**config.mk**
```make
export PLATFORM = asap7
export DESIGN_NAME = usb_rx_ctrl
export DESIGN_NICKNAME = d
export VERILOG_FILES = /design/src/rtl/usb_rx_pkg.sv /design/src/rtl/usb_stuff_detect.sv /design/src/rtl/usb_rx_ctrl.sv
export SDC_FILE = /design/constraint.sdc
export NUM_CORES = 1
export LEC_CHECK = 0
export BUFFER_PORTS_ARGS = -buffer_cell BUFx2_ASAP7_75t_R
export CAP_MARGIN = 40
export CELL_PAD_IN_SITES_DETAIL_PLACEMENT = 1
export CELL_PAD_IN_SITES_GLOBAL_PLACEMENT = 1
export CORE_MARGIN = 1
export CORE_UTILIZATION = 50
export CORNER = TC
export CTS_BUF_LIST = BUFx16f_ASAP7_75t_R
export DETAILED_ROUTE_END_ITERATION = 8
export GPL_TIMING_DRIVEN = 0
export PLACE_DENSITY = 0.95
export SLEW_MARGIN = 25
export SYNTH_ARGS = -nofsm -noshare
export SYNTH_HDL_FRONTEND = slang
export SYNTH_SLANG_ARGS = --single-unit
```
**constraint.sdc**
```tcl
# times in ps, capacitances in fF
create_clock -name clk -period 790 [get_ports clk]
set_input_delay 0 -clock clk [delete_from_list [all_inputs] [get_ports clk]]
set_output_delay 0 -clock clk [all_outputs]
set_load 5 [all_outputs]
```
**src/rtl/usb_rx_pkg.sv**
```systemverilog
// Shared types and constants for the USB full-speed receive sequencer.
package usb_rx_pkg;

    typedef enum logic [2:0] {
        IDLE,
        SYNC,
        RCV,
        ERR,
        EOPW,
        EOPW_ERR
    } rx_state_t;

    localparam logic [7:0] SYNC_PATTERN    = 8'h80;
    localparam int         USB_STUFF_LIMIT = 6;
    localparam int         BYTE_BITS       = 8;

endpackage

```
**src/rtl/usb_stuff_detect.sv**
```systemverilog
// Tracks consecutive 1s in the data field and flags the bit that must be a stuffed 0.
// Macro USB_RX_STUFF_ERR_EN: when defined, a 1 in a stuffed position raises o_viol.
module usb_stuff_detect
    import usb_rx_pkg::*;
#(
    parameter int STUFF_LIMIT = USB_STUFF_LIMIT
) (
    input  logic clk,
    input  logic rst,
    input  logic i_clr,
    input  logic i_strobe,
    input  logic i_bit,
    output logic o_skip,
    output logic o_viol
);

    localparam int CW = $clog2(STUFF_LIMIT + 1);

    logic [CW-1:0] r_ones_cnt;

    assign o_skip = (r_ones_cnt == CW'(STUFF_LIMIT));

`ifdef USB_RX_STUFF_ERR_EN
    assign o_viol = o_skip & i_bit;
`else
    assign o_viol = 1'b0;
`endif

    always_ff @(posedge clk or posedge rst) begin
        if (rst) begin
            r_ones_cnt <= '0;
        end else if (i_clr) begin
            r_ones_cnt <= '0;
        end else if (i_strobe) begin
            // The stuffed bit itself restarts the run regardless of its value.
            if (o_skip || !i_bit) begin
                r_ones_cnt <= '0;
            end else begin
                r_ones_cnt <= r_ones_cnt + CW'(1);
            end
        end
    end

endmodule

```
**src/rtl/usb_rx_ctrl.sv**
```systemverilog
// USB full-speed receive sequencer: SYNC check, destuffing, LSB-first byte assembly, EOP tracking.
// Macro USB_RX_STUFF_ERR_EN (in usb_stuff_detect) turns a 1 in a stuffed position into a packet error.
module usb_rx_ctrl
    import usb_rx_pkg::*;
#(
    parameter logic [7:0] SYNC_BYTE   = SYNC_PATTERN,
    parameter int         MAX_BYTES   = 64,
    parameter int         STUFF_LIMIT = USB_STUFF_LIMIT
) (
    input  logic                               clk,
    input  logic                               rst,
    input  logic                               d_orig,
    input  logic                               d_edge,
    input  logic                               shift_enable,
    input  logic                               eop,
    output logic [7:0]                         rx_data,
    output logic                               w_enable,
    output logic                               rcving,
    output logic                               r_error,
    output logic                               packet_done,
    output logic [$clog2(MAX_BYTES+1)-1:0]     byte_count,
    output logic [2:0]                         dbg_state
);

    localparam int BC_W   = $clog2(MAX_BYTES + 1);
    localparam int BIT_CW = $clog2(BYTE_BITS);

    rx_state_t         r_state;
    rx_state_t         w_next_state;
    // Seven most recent bits; the eighth comes straight from d_orig on completion.
    logic [6:0]        r_part;
    logic [BIT_CW-1:0] r_bit_cnt;
    logic [7:0]        w_assembled;
    logic              w_strobe;
    logic              w_eop_strobe;
    logic              w_last_bit;
    logic              w_shift;
    logic              w_write;
    logic              w_pkt_start;
    logic              w_done;
    logic              w_stuff_strobe;
    logic              w_skip;
    logic              w_viol;

    assign w_strobe     = shift_enable & ~eop;
    assign w_eop_strobe = shift_enable & eop;
    assign w_assembled  = {d_orig, r_part};
    assign w_last_bit   = (r_bit_cnt == BIT_CW'(BYTE_BITS - 1));
    assign rcving       = (r_state != IDLE);
    assign dbg_state    = r_state;

    usb_stuff_detect #(
        .STUFF_LIMIT (STUFF_LIMIT)
    ) u_stuff (
        .clk      (clk),
        .rst      (rst),
        .i_clr    (w_pkt_start),
        .i_strobe (w_stuff_strobe),
        .i_bit    (d_orig),
        .o_skip   (w_skip),
        .o_viol   (w_viol)
    );

    always_ff @(posedge clk or posedge rst) begin
        if (rst) r_state <= IDLE;
        else     r_state <= w_next_state;
    end

    always_comb begin
        w_next_state   = r_state;
        w_shift        = 1'b0;
        w_write        = 1'b0;
        w_pkt_start    = 1'b0;
        w_done         = 1'b0;
        w_stuff_strobe = 1'b0;
        case (r_state)
            IDLE: begin
                if (d_edge) begin
                    w_next_state = SYNC;
                    w_pkt_start  = 1'b1;
                end
            end
            SYNC: begin
                if (w_eop_strobe) begin
                    w_next_state = ERR;
                end else if (w_strobe) begin
                    w_shift = 1'b1;
                    if (w_last_bit) w_next_state = (w_assembled == SYNC_BYTE) ? RCV : ERR;
                end
            end
            RCV: begin
                if (w_eop_strobe) begin
                    w_next_state = (r_bit_cnt == '0) ? EOPW : ERR;
                end else if (w_strobe) begin
                    w_stuff_strobe = 1'b1;
                    if (w_skip) begin
                        if (w_viol) w_next_state = ERR;
                    end else begin
                        w_shift = 1'b1;
                        if (w_last_bit) begin
                            if (byte_count == BC_W'(MAX_BYTES)) w_next_state = ERR;
                            else                                  w_write      = 1'b1;
                        end
                    end
                end
            end
            ERR: begin
                if (w_eop_strobe) w_next_state = EOPW_ERR;
            end
            EOPW: begin
                if (w_strobe) begin
                    w_next_state = IDLE;
                    w_done       = 1'b1;
                end
            end
            EOPW_ERR: begin
                if (w_strobe) w_next_state = IDLE;
            end
            default: w_next_state = IDLE;
        endcase
    end

    always_ff @(posedge clk or posedge rst) begin
        if (rst) begin
            rx_data     <= 8'h00;
            w_enable    <= 1'b0;
            r_error     <= 1'b0;
            packet_done <= 1'b0;
            byte_count  <= '0;
            r_part      <= '0;
            r_bit_cnt   <= '0;
        end else begin
            w_enable    <= w_write;
            packet_done <= w_done;
            if (w_pkt_start) begin
                r_error    <= 1'b0;
                byte_count <= '0;
                r_part     <= '0;
                r_bit_cnt  <= '0;
            end else begin
                if (w_next_state == ERR) r_error <= 1'b1;
                if (w_shift) begin
                    r_part    <= w_assembled[7:1];
                    r_bit_cnt <= r_bit_cnt + BIT_CW'(1);
                end
                if (w_write) begin
                    rx_data    <= w_assembled;
                    byte_count <= byte_count + BC_W'(1);
                end
            end
        end
    end

endmodule

```
==> results of run 1 <==
[worst min-delay path by stage]
stage / startpoint / endpoint / cells after the start / slack, ps
after floorplan: shift_enable / packet_done$_DFF_PP0_ / 1 / 10
after global placement: d_orig / rx_data[7]$_DFFE_PP0P_ / 2 / 38
after detailed placement: d_orig / rx_data[7]$_DFFE_PP0P_ / 2 / 38
after CTS: eop / dbg_state[2]$_DFF_PP0_ / 3 / 6
after global routing: eop / dbg_state[2]$_DFF_PP0_ / 3 / 7
final: eop / dbg_state[2]$_DFF_PP0_ / 3 / 7
[repair_timing]
action	CTS	global route
hold endpoints to repair	37	0
endpoints found under the setup margin	0	0
hold buffers	4	0
[cells by family after synthesis]
kind of cell    share of synthesized area, %
xor+xnor                               3.003
compound gates                         14.65
flops                                  46.58
other cells                           0.1581
buf+inv                                10.38
simple gates                           25.24
[critical path, stage by stage, from the launching register on]
cell	delay [ps]
DFFASRHQNx1	87
NAND2x2	16
OR4x1	53
OR4x1	46
BUFx6f	26
BUFx12f	23
NAND2x1	11
OA21x2	23
[metrics by stage]
step	setup WS, ps	util, %	cells
after detailed placement	490.9	60.58	306
after global routing	474.6	64.34	317
after global placement	492.5	60.56	306
after CTS	483.9	64.34	317
after floorplan	509.7	-	225
final	481.2	64.34	317
[flip-flops by register name, indices dropped and copies added (netlist names)]
| register | cells |
|---|---|
| rx_data | 8 |
| byte_count | 7 |
| r_part | 7 |
| dbg_state | 3 |
| r_bit_cnt | 3 |
| u_stuff.r_ones_cnt | 3 |
| packet_done | 1 |
| r_error | 1 |
| w_enable | 1 |
[area by class of cell]
cell class / count / area (sq um)
clock buffer: 5 / 1.604
sequential: 34 / 12.89
buffer: 10 / 1.254
inverter: 36 / 1.633
tie: 34 / 1.487
multi-input combinational: 111 / 11.87
timing repair buffer: 31 / 2.260
fill: 419 / 19.23
tap: 54 / 1.575
clock inverter: 2 / 0.1312
[power breakdown]
part / switching (mW) / leakage (nW) / internal, mW
Combinational: 0.0737 / 17.7 / 0.0620
Clock: 0.0218 / 2.69 / 0.0444
Sequential: 0.0206 / 5.91 / 0.0781
[routing by layer]
layer,vias to the layer above,global-route usage [%],wire length [um]
M1,737,-,-
M2,1147,17.81,215
M3,94,17.65,311
M4,19,2.359,33
M5,0,2.997,20
M6,0,0,0
M7,-,0,0
[cells in the final DEF (no fill, tap or decap)]
master and n:
INVx2 3, NAND3x1 1, INVx1 33, OR3x1 4
AO21x1 2, AND3x1 10, BUFx2 33, AND5x1 5
AND4x1 3, NAND2x1 21, BUFx6f 4, OA221x2 1
BUFx12f 1, NOR2x1 3, AOI211x1 1, OR3x2 1
TIEHIx1 34, DFFASRHQNx1 34, AO221x1 1, AND5x2 1
AO22x1 1, OR4x1 5, OR2x2 2, BUFx16f 5
NOR3x1 1, BUFx3 3, AOI21x1 3, AND2x2 11
INVx3 2, AO32x1 2, NAND2x2 1, OA21x2 13
AND2x4 1, OR5x1 1, XNOR2x2 3, OA211x2 7
XNOR2x1 2, OAI21x1 4
==> flow_metrics.py, run 1 <==
metrics = {
    "floorplan": {
        "core-area_sq_um": 53.93,
        "fp.dieW_um": 9.439,
        "die_h_um": 9.439,
        "die_area_sq_um": 89.09,
        "std_cell_rows": 27,
        "initial_core_util_pct": 51.31,
        "io_pins": 28,
    },
    "synthesis": {
        "synthCells": 192,
        "yosysUniqueCellTypes": 37,
        "synth_common_cells": "DFFASRHQNx1, INVx1, NAND2x1",
        "syn_avg_cell_area_sq_um": 0.1441,
        "yosys.area.top_type_share_pct": 46.58,
        "ys_seq_area_share_pct": 46.58,
        "syn-cell-area_sq_um": 27.67,
        "async_flop_share_pct": 100.0,
        "yosys-top-cells-area": "DFFASRHQNx1, NAND2x1, INVx1",
        "synth_top_cell_by_area": "DFFASRHQNx1",
        "synth-seq-cells": 34,
        "ys_warn_count": 1,
        "ys.flop_type": "DFFASRHQNx1",
    },
    "critical_path": {
        "cp_max_fo": 10,
        "regToRegStartpoint": "dbg_state[0]$_DFF_PP0_",
        "critical_path_class": "register to register",
        "rr_worst_depth": 7,
        "reg2reg_to": "rx_data[1]$_DFFE_PP0P_",
        "start_kind": "register",
        "crit_required_ps": 811,
        "crit_path_end_kind": "register",
        "crit_end": "rx_data[1]$_DFFE_PP0P_",
        "rrSetupSlack_ps": 481,
        "cp-startpoint": "dbg_state[0]$_DFF_PP0_",
        "cp.arrival_ps": 330,
    },
    "clocking": {
        "clock_sinks": 34,
        "cts_setup_buffers": 0,
        "htreeDepth": 2,
        "cts_buffers": 5,
        "clkSlewWorstSetupHoldPaths_ps": 10,
        "clkLatencyLatePin_ps": 40,
        "cts_resized": 0,
        "cts_root_buffer": "BUFx16f",
        "clockBufferDepth": 2,
        "cts_tree": "done",
    },
    "drt": {
        "wl_per_cell_um": 1.830,
        "drc": 0,
        "firstDrtPassIters": 4,
        "vias": 1997,
        "drtIter0Drc": 16,
        "wl_um": 580,
        "avgViaCountPerCell": 6.300,
        "ant_nets": 0,
    },
    "run_status": {
        "status": "finished clean",
    },
    "worst_hold_path": {
        "hold_path_class": "input port to register",
    },
    "final_layout": {
        "num_antenna_cells": 0,
        "final_area_sq_um": 34.70,
        "syn_to_final_growth_pct": 25.39,
        "drive_above_1_share_pct": 34.98,
        "fin_nets": 269,
    },
    "place": {
        "gp_congestion": 0.5510,
        "dpl_cell_area_sq_um": 32.67,
        "port_buffers": 27,
        "post-dp-hpwl_um": 411.1,
    },
    "sta": {
        "worst_pin_slew_ps": 148.3,
        "finalClockSkew_ps": 2.471,
        "fmax_ghz": 3.239,
        "rsz0062_at_grt": "false",
        "hold_viol": 0,
        "min_period_ps": 308.8,
        "finalSetupViolations": 0,
        "holdWs_ps": 7.092,
        "finalSetupTns_ps": 0,
        "post-route-period-util_pct": 39.08,
        "slew_viol_final": 0,
        "slew_headroom_pct": 53.64,
    },
    "pwr": {
        "p_leak_nw": 26.34,
        "power_uw": 300.6,
        "power_density_mw_per_mm2": 8662,
        "peakVddDrop_v": 0.002084,
    },
    "global_routing": {
        "grt_pass1_wl_um": 925,
        "grt_max_degree": 35,
        "track_usage_pct": 8.400,
        "overflow": 0,
        "first_global_vias": 1897,
    },
    "job": {
        "cap_violations": 0,
    },
}
Power figures use the tool's default switching activity.
==> run 2, diff against run 1 <==
--- a/config.mk
+++ b/config.mk
@@ -10,12 +10,12 @@
 export CELL_PAD_IN_SITES_DETAIL_PLACEMENT = 1
 export CELL_PAD_IN_SITES_GLOBAL_PLACEMENT = 1
 export CORE_MARGIN = 1
-export CORE_UTILIZATION = 50
+export CORE_UTILIZATION = 46
 export CORNER = TC
 export CTS_BUF_LIST = BUFx16f_ASAP7_75t_R
 export DETAILED_ROUTE_END_ITERATION = 8
 export GPL_TIMING_DRIVEN = 0
-export PLACE_DENSITY = 0.95
+export PLACE_DENSITY = 0.9
 export SLEW_MARGIN = 25
 export SYNTH_ARGS = -nofsm -noshare
 export SYNTH_HDL_FRONTEND = slang
==> constraint.sdc (replaced) <==
# times in ps, capacitances in fF
create_clock -name clk -period 320 [get_ports clk]
set_input_delay 0 -clock clk [delete_from_list [all_inputs] [get_ports clk]]
set_output_delay 0 -clock clk [all_outputs]
set_load 5 [all_outputs]
==> run 2 against run 1 <==
Effect of this change:
- core utilization shrank 4.8 points
- wire length down 7.4%
- critical path depth is the same
- fmax up 0.87%
- highest routed layer unchanged
- combinational power up 140%
- sequential power up 150%
- largest cell class unchanged
==> flow_metrics.py, run 2 (synthesis gave the netlist of run 1 again) <==
metrics = {
    "run_status": {
        "status": "finished clean",
    },
    "place": {
        "port_buffers": 27,
        "dp.cells": 308,
        "dpl_cell_area_sq_um": 32.73,
        "gp_congestion": 0.5472,
        "post-dp-hpwl_um": 408,
    },
    "floorplan": {
        "core-area_sq_um": 58.38,
        "die_h_um": 9.756,
        "std_cell_rows": 28,
        "initial_core_util_pct": 47.40,
        "fp.dieW_um": 9.756,
        "die_area_sq_um": 95.18,
        "io_pins": 28,
    },
    "final_layout": {
        "fillers": 437,
        "fin_nets": 269,
        "instances_no_fill": 320,
        "largest_reg_flops": 8,
        "syn_to_final_growth_pct": 25.71,
        "num_antenna_cells": 0,
        "top_regs": "rx_data (8), byte_count (7), r_part (7)",
        "final_area_sq_um": 34.79,
        "drive_above_1_share_pct": 34.85,
        "utilization_pct": 59.59,
        "final_cell_mix": "INVx1, DFFASRHQNx1, TIEHIx1",
        "top_register": "rx_data",
    },
    "sta": {
        "slew_viol_final": 0,
        "fmax_ghz": 3.267,
        "post-route-period-util_pct": 95.65,
        "rsz0062_at_grt": "false",
        "worst_pin_slew_ps": 151.3,
        "holdWs_ps": 5.001,
        "finalSetupViolations": 0,
        "hold_viol": 0,
        "finalSetupTns_ps": 0,
        "min_period_ps": 306.1,
        "finalClockSkew_ps": 3.070,
        "slew_headroom_pct": 52.71,
    },
    "clocking": {
        "hold_buffers": 4,
        "cts_resized": 0,
        "cts_tree": "done",
        "clkSlewWorstSetupHoldPaths_ps": 10,
        "cts_root_buffer": "BUFx16f",
        "cts_setup_buffers": 0,
        "clkLatencyLatePin_ps": 40,
        "cts_buffers": 5,
        "clock_sinks": 34,
        "htreeDepth": 2,
        "clockBufferDepth": 2,
    },
    "critical_path": {
        "critPathTopFamily": "simple AND/OR/NAND/NOR gates",
        "critical_path_class": "register to register",
        "cpMaxStageDelayCell": "DFFASRHQNx1",
        "path_cells": "NAND2x2, OR4x1, OR4x1, BUFx6f, BUFx12f, NAND2x1, OA21x2",
        "crit_cells": 7,
        "timing.critical_path.mode_cell": "OR4x1",
        "crit_end": "rx_data[2]$_DFFE_PP0P_",
        "cp_max_fo": 10,
        "crit_required_ps": 342,
        "rr_worst_depth": 7,
        "cp.arrival_ps": 328,
        "path_buf_inv": 2,
        "start_kind": "register",
        "cp-startpoint": "dbg_state[0]$_DFF_PP0_",
        "critPathMaxStageDelay_ps": 86,
        "regToRegStartpoint": "dbg_state[0]$_DFF_PP0_",
        "crit_path_end_kind": "register",
        "rrSetupSlack_ps": 14,
        "reg2reg_to": "rx_data[2]$_DFFE_PP0P_",
    },
    "drt": {
        "drtIter0Drc": 20,
        "avgViaCountPerCell": 5.972,
        "vias": 1911,
        "wl_m4_um": 33,
        "wl_m2_um": 204,
        "routed-wl-m3_um": 281,
        "ant_nets": 0,
        "firstDrtPassIters": 3,
        "wl_um": 537,
        "wl_per_cell_um": 1.678,
        "routed.top_layer": "M5",
        "drc": 0,
    },
    "global_routing": {
        "first_global_vias": 1908,
        "grt_max_degree": 35,
        "grt_pass1_wl_um": 886,
        "track_usage_pct": 7.225,
        "overflow": 0,
    },
    "job": {
        "cap_violations": 0,
    },
    "pwr": {
        "power_density_mw_per_mm2": 21190,
        "peakVddDrop_v": 0.006166,
        "p_leak_nw": 26.34,
    },
    "worst_hold_path": {
        "hold_path_class": "input port to register",
        "hold_start": "eop",
    },
}
[run 2: worst min-delay path, stage by stage]
cell	delay, ps
BUFx2	20
AND3x1	17
AO32x1	19
[run 2: stage by stage]
step	total power, mW	worst slack (ps)
floorplan	0.5128	39.71
global placement	0.5689	22.86
detailed placement	0.5762	20.18
CTS	0.7411	16.96
global route	0.7616	8.105
finish	0.7370	13.92
[run 2: power breakdown]
group / internal (mW) / leakage, nW / total [mW] / switching (mW)
logic: 0.153 / 17.7 / 0.331 / 0.178
registers: 0.193 / 5.91 / 0.243 / 0.0505
clock network: 0.110 / 2.69 / 0.163 / 0.0533
[run 2: per-layer routing]
metal,GRT usage (%),vias up
M7,0,-
M6,0,0
M5,2.770,0
M4,2.109,18
M3,15.24,86
M2,14.92,1068
M1,-,739
[run 2: worst min path at each step]
| stage | depth (start not counted) | to | slack, ps |
|---|---|---|---|
| floorplan | 1 | packet_done$_DFF_PP0_ | 10 |
| global placement | 2 | rx_data[7]$_DFFE_PP0P_ | 38 |
| detailed placement | 2 | rx_data[5]$_DFFE_PP0P_ | 38 |
| CTS | 3 | dbg_state[2]$_DFF_PP0_ | 4 |
| global route | 3 | dbg_state[2]$_DFF_PP0_ | 6 |
| finish | 3 | dbg_state[2]$_DFF_PP0_ | 5 |
[run 2: area by class of cell]
type	instances	area, sq um	area share [%]
Buffer	10	1.254	3.604
Clock buffer	5	1.604	4.610
Clock inverter	3	0.1604	0.4610
Inverter	36	1.633	4.694
Multi-Input combinational cell	111	11.87	34.12
Sequential cell	34	12.89	37.05
Tap cell	56	1.633	4.694
Tie cell	34	1.487	4.275
Timing Repair Buffer	31	2.260	6.496
==> run 3, diff against run 2 <==
--- a/config.mk
+++ b/config.mk
@@ -15,7 +15,7 @@
 export CTS_BUF_LIST = BUFx16f_ASAP7_75t_R
 export DETAILED_ROUTE_END_ITERATION = 8
 export GPL_TIMING_DRIVEN = 0
-export PLACE_DENSITY = 0.9
+export PLACE_DENSITY = 0.89
 export SLEW_MARGIN = 25
 export SYNTH_ARGS = -nofsm -noshare
 export SYNTH_HDL_FRONTEND = slang
==> run 3 against run 2 <==
Effect of this change:
- fmax down 0.38%
- sequential share of layout area unchanged
- sequential power about the same
- power up 0.17%
- critical path type unchanged
==> flow_metrics.py, run 3 (synthesis gave the netlist of run 1 again) <==
metrics = {
    "drt": {
        "routed-wl-m3_um": 288,
        "wl_m4_um": 35,
        "wl_m2_um": 209,
        "wl_um": 550,
        "ant_nets": 0,
        "drc": 0,
        "wl_per_cell_um": 1.719,
        "vias": 1943,
        "drtIter0Drc": 30,
        "avgViaCountPerCell": 6.072,
        "firstDrtPassIters": 3,
    },
    "clocking": {
        "cts_tree": "done",
        "clkLatencyLatePin_ps": 40,
        "cts_buffers": 5,
        "clockBufferDepth": 2,
        "clock_sinks": 34,
        "htreeDepth": 2,
        "cts_root_buffer": "BUFx16f",
        "cts_setup_buffers": 0,
        "clkSlewWorstSetupHoldPaths_ps": 10,
    },
    "floorplan": {
        "io_pins": 28,
        "die_area_sq_um": 95.18,
        "fp.dieW_um": 9.756,
        "std_cell_rows": 28,
        "initial_core_util_pct": 47.40,
        "die_h_um": 9.756,
        "core-area_sq_um": 58.38,
    },
    "final_layout": {
        "top_register": "rx_data",
        "top_regs": "rx_data (8), byte_count (7), r_part (7)",
        "num_antenna_cells": 0,
        "fin_nets": 269,
        "final_cell_mix": "INVx1, DFFASRHQNx1, TIEHIx1",
        "syn_to_final_growth_pct": 25.71,
        "largest_reg_flops": 8,
        "drive_above_1_share_pct": 34.85,
    },
    "place": {
        "place_ws_ps": 19.47,
        "port_buffers": 27,
        "post-dp-hpwl_um": 392.1,
        "gp_congestion": 0.5439,
    },
    "global_routing": {
        "overflow": 0,
        "grt_pass1_wl_um": 912,
        "first_global_vias": 1907,
        "track_usage_pct": 7.459,
        "grt_max_degree": 35,
    },
    "worst_hold_path": {
        "hold_start": "eop",
        "hold_path_class": "input port to register",
    },
    "critical_path": {
        "cp_max_fo": 10,
        "cp-startpoint": "dbg_state[0]$_DFF_PP0_",
        "start_kind": "register",
        "cp.arrival_ps": 328,
        "crit_required_ps": 341,
        "crit_path_end_kind": "register",
        "regToRegStartpoint": "dbg_state[0]$_DFF_PP0_",
        "critical_path_class": "register to register",
    },
    "sta": {
        "worst_pin_slew_ps": 149.1,
        "fmax_ghz": 3.255,
        "finalSetupTns_ps": 0,
        "hold_viol": 0,
        "slew_viol_final": 0,
        "finalSetupViolations": 0,
        "rsz0062_at_grt": "false",
        "finalClockSkew_ps": 2.283,
        "post-route-period-util_pct": 96.02,
        "slew_headroom_pct": 53.40,
        "setup_slack_ps": 12.75,
        "min_period_ps": 307.3,
    },
    "pwr": {
        "power_density_mw_per_mm2": 21220,
        "p_leak_nw": 26.34,
        "peakVddDrop_v": 0.004509,
    },
    "run_status": {
        "status": "finished clean",
    },
    "job": {
        "cap_violations": 0,
    },
}
-- run 3: cell counts in the layout (fill, tap and decap cells not counted) --
Identical to the previous run, type by type.
-- run 3: final cells by class --
class	instances	area, sq um
buffer	10	1.254
clock buffer	5	1.604
clock inverter	3	0.1604
fill	438	23.59
inverter	36	1.633
multi-input combinational	111	11.87
sequential	34	12.89
tap	56	1.633
tie	34	1.487
timing repair buffer	31	2.260
-- run 3: power breakdown --
part | leakage, nW | switching [mW] | internal, mW
Clock | 2.69 | 0.0541 | 0.110
Sequential | 5.91 | 0.0501 | 0.193
Combinational | 17.7 | 0.178 | 0.153
-- run 3: repair_timing --
item,in CTS,in global routing
endpoints found under the hold margin,37,0
hold buffers,4,0
resized for setup,0,0
-- run 3: worst max-delay path, stage by stage (launching register included) --
cell and delay (ps):
DFFASRHQNx1 86, NAND2x2 16, OR4x1 54, OR4x1 45, BUFx6f 26, BUFx12f 22
NAND2x1 11, OA21x2 23
-- run 3: worst paths after layout --
check / to / slack, ps / cells after the start
min: dbg_state[2]$_DFF_PP0_ / 6 / 3
min in group asynchronous: rx_data[0]$_DFFE_PP0P_ / 10 / 3
min reg2reg: rx_data[2]$_DFFE_PP0P_ / 70 / 2
max: rx_data[2]$_DFFE_PP0P_ / 13 / 7
max reg2reg: rx_data[2]$_DFFE_PP0P_ / 13 / 7
max in group asynchronous: r_bit_cnt[1]$_DFFE_PP0P_ / 276 / 3
-- run 3: through the flow --
step           cell area, sq um  power, mW  util [%]  instances  hold slack [ps]
4_1_cts                   34.79     0.7409     59.59        320            4.901
3_3_place_gp              32.72     0.5690     56.04        308            38.31
3_5_place_dp              32.73     0.5751     56.07        308            38.45
2_1_floorplan             29.12     0.5128         -        225            10.30
6_report                  34.79     0.7383     59.59        320            6.432
5_1_grt                   34.79     0.7622     59.59        320            6.000
-- run 3: per-layer routing --
| layer | up-vias | track usage [%] | part of all wire (%) |
|---|---|---|---|
| M1 | 738 | - | - |
| M2 | 1099 | 15.88 | 38 |
| M3 | 88 | 15.53 | 52 |
| M4 | 18 | 2.193 | 6.4 |
| M5 | 0 | 2.595 | 3.1 |
| M6 | 0 | 0 | 0 |
| M7 | - | 0 | 0 |
